==> config.mk <==
export PLATFORM = ihp-sg13g2
export DESIGN_NAME = tdm_demux_1_4
export DESIGN_NICKNAME = d
export VERILOG_FILES = /design/src/rtl/mux_pkg.sv /design/src/rtl/dec_2_4.sv /design/src/rtl/tdm_demux_1_4.sv
export SDC_FILE = /design/constraint.sdc
export NUM_CORES = 1
export LEC_CHECK = 0
export BUFFER_PORTS_ARGS = -buffer_cell sg13g2_buf_2
export CAP_MARGIN = 40
export CORE_AREA = 20 20 83 86
export DETAILED_ROUTE_END_ITERATION = 8
export DIE_AREA = 0 0 103 106
export PLACE_DENSITY = 0.57
export SLEW_MARGIN = 10
export SYNTH_ARGS = -nofsm -noshare
export SYNTH_HDL_FRONTEND = slang
export SYNTH_HIERARCHICAL = 1
export SYNTH_SLANG_ARGS = --single-unit
export TNS_END_PERCENT = 5
==> constraint.sdc <==
create_clock -name clk -period 1.3 [get_ports clk]
set_input_delay 0.13 -clock clk [delete_from_list [all_inputs] [get_ports clk]]
set_output_delay 0.13 -clock clk [all_outputs]
set_load 0.01 [all_outputs]
==> src/rtl/mux_pkg.sv <==
// Shared constants and types for the 1:4 TDM demultiplexer.
// TDM_DEMUX_PARITY_EN adds a fifth, even-parity slot to each frame.
package mux_pkg;

  localparam int NUM_CH = 4;

`ifdef TDM_DEMUX_PARITY_EN
  localparam int FRAME_LEN = NUM_CH + 1;
`else
  localparam int FRAME_LEN = NUM_CH;
`endif

  localparam int SW = (FRAME_LEN > 4) ? 3 : 2;

  typedef enum logic {
    HUNT   = 1'b0,
    LOCKED = 1'b1
  } state_e;

  function automatic logic [SW-1:0] slot_inc(
    input logic [SW-1:0] s
  );
    if (s == SW'(FRAME_LEN - 1))
      slot_inc = '0;
    else
      slot_inc = s + 1'b1;
  endfunction

endpackage

==> src/rtl/dec_2_4.sv <==
// Slot index to one-hot shadow write enable.
// Only channel slots reach this decoder; en gates the whole output.
module dec_2_4 (
  input  logic [1:0] sel,
  input  logic       en,
  output logic [3:0] oh
);

  always_comb begin
    oh = '0;
    if (en) begin
      unique case (sel)
        2'd0: oh = 4'b0001;
        2'd1: oh = 4'b0010;
        2'd2: oh = 4'b0100;
        2'd3: oh = 4'b1000;
        default: oh = '0;
      endcase
    end
  end

endmodule

==> src/rtl/tdm_demux_1_4.sv <==
// Serial TDM stream to 4-channel registered parallel frame.
// Define TDM_DEMUX_PARITY_EN for a 5-slot frame with parity check.
module tdm_demux_1_4
  import mux_pkg::*;
#(
  parameter int W = 1
) (
  input  logic              clk,
  input  logic              rst,
  input  logic [W-1:0]      din,
  input  logic              valid,
  input  logic              sync,
  output logic [4*W-1:0]    Y,
  output logic [SW-1:0]     S,
  output logic              locked,
  output logic              frame_done,
  output logic              sync_err,
  output logic              parity_err
);

  state_e state_q, state_d;

  logic [SW-1:0]     slot_q, slot_d;
  logic [W-1:0]      shadow_q [NUM_CH];
  logic [W-1:0]      shadow_d [NUM_CH];
  logic [4*W-1:0]    y_q, y_d;
  logic              fd_q, fd_d;
  logic              se_q, se_d;
  logic              pe_q, pe_d;

  logic              acc;
  logic              resync;
  logic [SW-1:0]     wr_slot;
  logic              wr_en;
  logic [NUM_CH-1:0] we;
  logic [4*W-1:0]    fr;
  logic              commit;
`ifdef TDM_DEMUX_PARITY_EN
  logic [W-1:0]      par;
  logic              last;
`endif

  // FSM state register
  always_ff @(posedge clk) begin
    if (rst)
      state_q <= HUNT;
    else
      state_q <= state_d;
  end

  always_comb begin
    state_d = state_q;
    unique case (state_q)
      HUNT:    if (valid && sync) state_d = LOCKED;
      LOCKED:  state_d = LOCKED;
      default: state_d = HUNT;
    endcase
  end

  always_comb begin
    locked = (state_q == LOCKED);
  end

  // A valid sync always restarts the frame at slot 0
  always_comb begin
    acc     = valid & (sync | (state_q == LOCKED));
    resync  = valid & sync;
    wr_slot = resync ? '0 : slot_q;
    slot_d  = acc ? slot_inc(wr_slot) : slot_q;
`ifdef TDM_DEMUX_PARITY_EN
    wr_en   = acc & (wr_slot != 3'd4);
`else
    wr_en   = acc;
`endif
  end

  dec_2_4 u_dec (
    .sel (wr_slot[1:0]),
    .en  (wr_en),
    .oh  (we)
  );

  always_comb begin
    fr = '0;
    for (int k = 0; k < NUM_CH - 1; k++)
      fr[k*W +: W] = shadow_q[k];
`ifdef TDM_DEMUX_PARITY_EN
    fr[(NUM_CH-1)*W +: W] = shadow_q[NUM_CH-1];
    par = '0;
    for (int k = 0; k < NUM_CH; k++)
      par = par ^ shadow_q[k];
    last   = acc & (wr_slot == 3'd4);
    commit = last & (din == par);
    pe_d   = last & (din != par);
`else
    // Slot 3 bypasses the shadow so Y lands on the same edge
    fr[(NUM_CH-1)*W +: W] = din;
    commit = acc & (wr_slot == 2'd3);
    pe_d   = 1'b0;
`endif
    se_d = resync & (state_q == LOCKED) & (slot_q != '0);
    fd_d = commit;
    y_d  = commit ? fr : y_q;
    for (int k = 0; k < NUM_CH; k++) begin
      if (we[k])
        shadow_d[k] = din;
      else if (resync && k != 0)
        shadow_d[k] = '0;
      else
        shadow_d[k] = shadow_q[k];
    end
  end

  always_ff @(posedge clk) begin
    if (rst) begin
      slot_q   <= '0;
      shadow_q <= '{default: '0};
      y_q      <= '0;
      fd_q     <= 1'b0;
      se_q     <= 1'b0;
      pe_q     <= 1'b0;
    end else begin
      slot_q   <= slot_d;
      shadow_q <= shadow_d;
      y_q      <= y_d;
      fd_q     <= fd_d;
      se_q     <= se_d;
      pe_q     <= pe_d;
    end
  end

  assign Y          = y_q;
  assign S          = slot_q;
  assign frame_done = fd_q;
  assign sync_err   = se_q;
  assign parity_err = pe_q;

endmodule

=== Word-level counts from Yosys, hierarchy flattened ===
Cells that the tools add are included.

* Flip-flop bits (word level): 12
* Bits of input ports: 5
* Output and inout bits: 10
* Logic and storage cells: 33

* Add/subtract/negate cells: 1
* Eq/ne operators: 3
* Muxes and demuxes: 9
* Bitwise logic cells: 7
* Reductions and logical operators: 5

{| class="wikitable"
|+ Operator list
! kind !! count
|-
| one-hot mux 3 bit (4 select lines) || 1
|-
| nonzero test 2 bit || 3
|-
| AND 1 bit || 5
|-
| == test 2 bit, second input constant || 2
|-
| 2-to-1 mux 1 bit || 4
|-
| 2-to-1 mux 2 bit || 2
|-
| 2-to-1 mux 3 bit || 1
|-
| adder 2 x 1 -> 2 bit, second input constant || 1
|-
| == test 2 x 1 -> 1 bit, second input constant || 1
|-
| zero test 2 bit || 1
|-
| one-hot mux 1 bit (2 select lines) || 1
|-
| logical AND 1 bit || 1
|-
| inverter 1 bit || 1
|-
| bitwise OR 1 bit || 1
|}

=== Logic depth before layout (Yosys ltp) ===
* Word-level depth: 6
* Depth in mapped cells: 7
* Gate-level depth less buffers: 7

=== Modules after synthesis ===
The synthesis kept the hierarchy.

{| class="wikitable"
|+ By module, submodules not included
! module !! instances !! cells each !! area each (um2) !! seq. area each (um2)
|-
| tdm_demux_1_4 || 1 || 58 || 1043.2 || 587.9
|-
| dec_2_4 || 1 || 6 || 61.7 || 0.0
|}

=== Least setup slack after synthesis ===
No wires, ideal clock.

* Path type: reg-to-reg
* From: reg slot_q[0] (netlist: S[0])
* To: reg y_q[0] (netlist: Y[0])
* Library setup time: 0.122 ns
* Data arrival time: 0.706 ns
* Data required time: 1.178 ns
* Slack: 0.473 ns
* Cell stages (with the launch flop): 5
* Buffers on the path: 1
* Period minus slack after synthesis: 0.827 ns
* Cell sequence: dfrbpq_1 and2_1 and3_1 buf_8 mux2_1

* Cells in the longest elaborated chain, start to end: 3

{| class="wikitable"
|+ RTL lines
! item !! RTL line !! RTL
|-
| start: declaration || tdm_demux_1_4.sv:23 || <nowiki>logic [SW-1:0] slot_q, slot_d;</nowiki>
|-
| start signal: assignment || tdm_demux_1_4.sv:123 || <nowiki>slot_q <= slot_d;</nowiki>
|-
| 2-to-1 mux 2 bit || tdm_demux_1_4.sv:68 || <nowiki>wr_slot = resync ? '0 : slot_q;</nowiki>
|-
| == test 2 bit || tdm_demux_1_4.sv:98 || <nowiki>commit = acc & (wr_slot == 2'd3);</nowiki>
|-
| AND 1 bit || tdm_demux_1_4.sv:98 ||
|-
| end signal: assignment || tdm_demux_1_4.sv:125 || <nowiki>y_q <= y_d;</nowiki>
|-
| end: declaration || tdm_demux_1_4.sv:26 || <nowiki>logic [4*W-1:0] y_q, y_d;</nowiki>
|}

No other way between the ends.
A chain may end at the register's enable or synchronous reset.

=== Final worst setup path ===
Ends and elaborated chain as after synthesis.

==> flow_metrics.env <==
export IMPL_io_buffers=13
export IMPL_die_area_sq_um=10900
export IMPL_r2r_cells=3
export IMPL_crit_family="simple AND/OR/NAND/NOR gates"
export IMPL_max_cap_violations=0
export IMPL_crit_required_ps=1360
export IMPL_grt_antenna_before_repair=0
export IMPL_worstMarginPinSlew_ps=150
export IMPL_syn_area_sq_um=1090
export IMPL_setup_violations=0
export IMPL_taps=0
export IMPL_drt_metal2_wl_microns=878
export IMPL_cts_tree="built"
export IMPL_grt_overflow=0
export IMPL_fin_util_pct=34.3
export IMPL_crit_slowest_cell="dfrbpq_1"
export IMPL_core_area_sq_um=3770
export IMPL_critPathMaxFanout=6
export IMPL_fin_area_sq_um=1290
export IMPL_place_congestion=0.469
export IMPL_min_from="din"
export IMPL_placed_area_sq_um=1270
export IMPL_clk_pin_slew_ps=70
export IMPL_drt_pre_antenna_iters=3
export IMPL_timing_final_crit_share_pct=69.6
export IMPL_cts_resized_gates=0
export IMPL_grt_pass1_wl_mm=2.74
export IMPL_synth_warnings=4
export IMPL_hpwl_mm=1.32
export IMPL_fin_tns_setup_ps=0
export IMPL_whs_ps=155
export IMPL_areaGrowthSynthToFinish_pct=18.4
export IMPL_arrival_ps=960
export IMPL_rows=16
export IMPL_hold_path_endpoint="fr[0]$_SDFFE_PP0P_"
export IMPL_r2r_end="Y[0]$_SDFFE_PP0P_"
export IMPL_p_leak_uw=0.159
export IMPL_antennaDiodeCount=0
export IMPL_drv_fanout=0
export IMPL_cp_end_kind="flip-flop"
export IMPL_slew_violations=0
export IMPL_finalNonFillerCells=89
export IMPL_h_tree_depth=1
export IMPL_synth_cells=63
export IMPL_fp_dieH_microns=106
export IMPL_hold_path_depth=3
export IMPL_final_nets=96
export IMPL_ios=15
export IMPL_drc_errors=0
export IMPL_dr_wl_metal4_microns=0
export IMPL_outcome="completed"
export IMPL_ant_nets=0
export IMPL_vias=438
export IMPL_cpPeakStageDelay_ps=250
export IMPL_syn_avg_cell_area_sq_um=17.3
export IMPL_path_cells="and2_1 > and3_1 > mux2_1"
export IMPL_drive_gt1_share_pct=21.3
export IMPL_vias_per_cell=4.92
export IMPL_start_util_pct=28.9
export IMPL_metal3_length_microns=758
export IMPL_period_minus_slack_ps=905
export IMPL_startpoint_type="flip-flop"
export IMPL_irDropWorstVdd_mv=1.42
export IMPL_cts_root_buf="buf_2"
export IMPL_grt_total_usage_pct=2.31
export IMPL_critical_path_class="reg -> reg"
export IMPL_fmax_ghz=1.11
export IMPL_cts_path_max_buffers=2
export IMPL_hold_viol=0
export IMPL_rsz0062_at_grt="false"
export IMPL_r2r_start="S[0]$_SDFFE_PP0P_"
export IMPL_grt_max_degree=9
export IMPL_drtIter0Drc=24
export IMPL_clkSinkCount=12
export IMPL_grt_pass1_vias=475
export IMPL_r2r_slack_ps=400
export IMPL_cts_made_buffers=3
export IMPL_cts_setup_buffers=0
export IMPL_cts_hold_buffers=0
export IMPL_wirelength_mm=1.64
export IMPL_avgRoutedWirePerCell_microns=18.4
export IMPL_cp_num_buf_inv=0
export IMPL_relSlewSlack_pct=94.0
export IMPL_hp_class="in -> reg"
export IMPL_die_width_microns=103
export IMPL_placedCellCount=86
export IMPL_fin_skew_ps=0.935
export IMPL_p_per_area_nw_per_um2=517
export IMPL_cp_startpoint="S[0]$_SDFFE_PP0P_"
export IMPL_worstSkewPairLatency_ps=160
## layout make-up
type,instances,area (sq um)
clock buffer,3,27.2
fill,244,2480
inverter,3,16.3
multi-input combinational,43,435
sequential,12,588
tie,13,94.3
timing repair buffer,15,132
## per-layer routing
metal | vias up | global-route usage [%] | part of all wire, %
Metal2 | 184 | 6.07 | 54
Metal1 | 254 | - | -
Metal5 | - | 0 | 0
Metal4 | 0 | 0 | 0
Metal3 | 0 | 3.55 | 46
## where the power goes
part	total (uW)	internal, uW	switching (uW)
Sequential	508	503	4.33
Combinational	42.0	18.1	23.8
Clock	119	46.3	72.9
Total	669	568	101
## flip-flops by register name, indices dropped and copies added, names as in the netlist
register	flops
Y	4
fr	3
S	2
frame_done	1
locked	1
sync_err	1
## tightest hold or removal path: stages
cell and delay, ps:
buf_2 70, nand2_1 40, a21oi_1 50
## through the flow
| step | power (uW) | setup WS, ps |
|---|---|---|
| after floorplan | 543 | 473 |
| after global routing | 687 | 318 |
| final | 669 | 395 |
| after global placement | 559 | 387 |
| after detailed placement | 559 | 375 |
| after CTS | 673 | 397 |
## worst max-delay path by stage
stage / end / slack [ps] / cells after the start
4_1_cts: Y[0]$_SDFFE_PP0P_ / 400 / 3
6_report: Y[0]$_SDFFE_PP0P_ / 400 / 3
5_1_grt: fr[1]$_SDFFE_PP0P_ / 320 / 7
3_5_place_dp: fr[1]$_SDFFE_PP0P_ / 380 / 8
3_3_place_gp: fr[1]$_SDFFE_PP0P_ / 390 / 8
2_1_floorplan: Y[0]$_SDFFE_PP0P_ / 470 / 4
## cells in the final DEF (no fill, tap or decap), types with 4 or more instances in the layout
cell and count:
nand2_1 4, mux2_1 4, tiehi 12, buf_2 16
and2_1 4, nor2b_1 11, dfrbpq_1 12, nor2_1 5
a21oi_1 4
(Power assumes the default switching activity.)
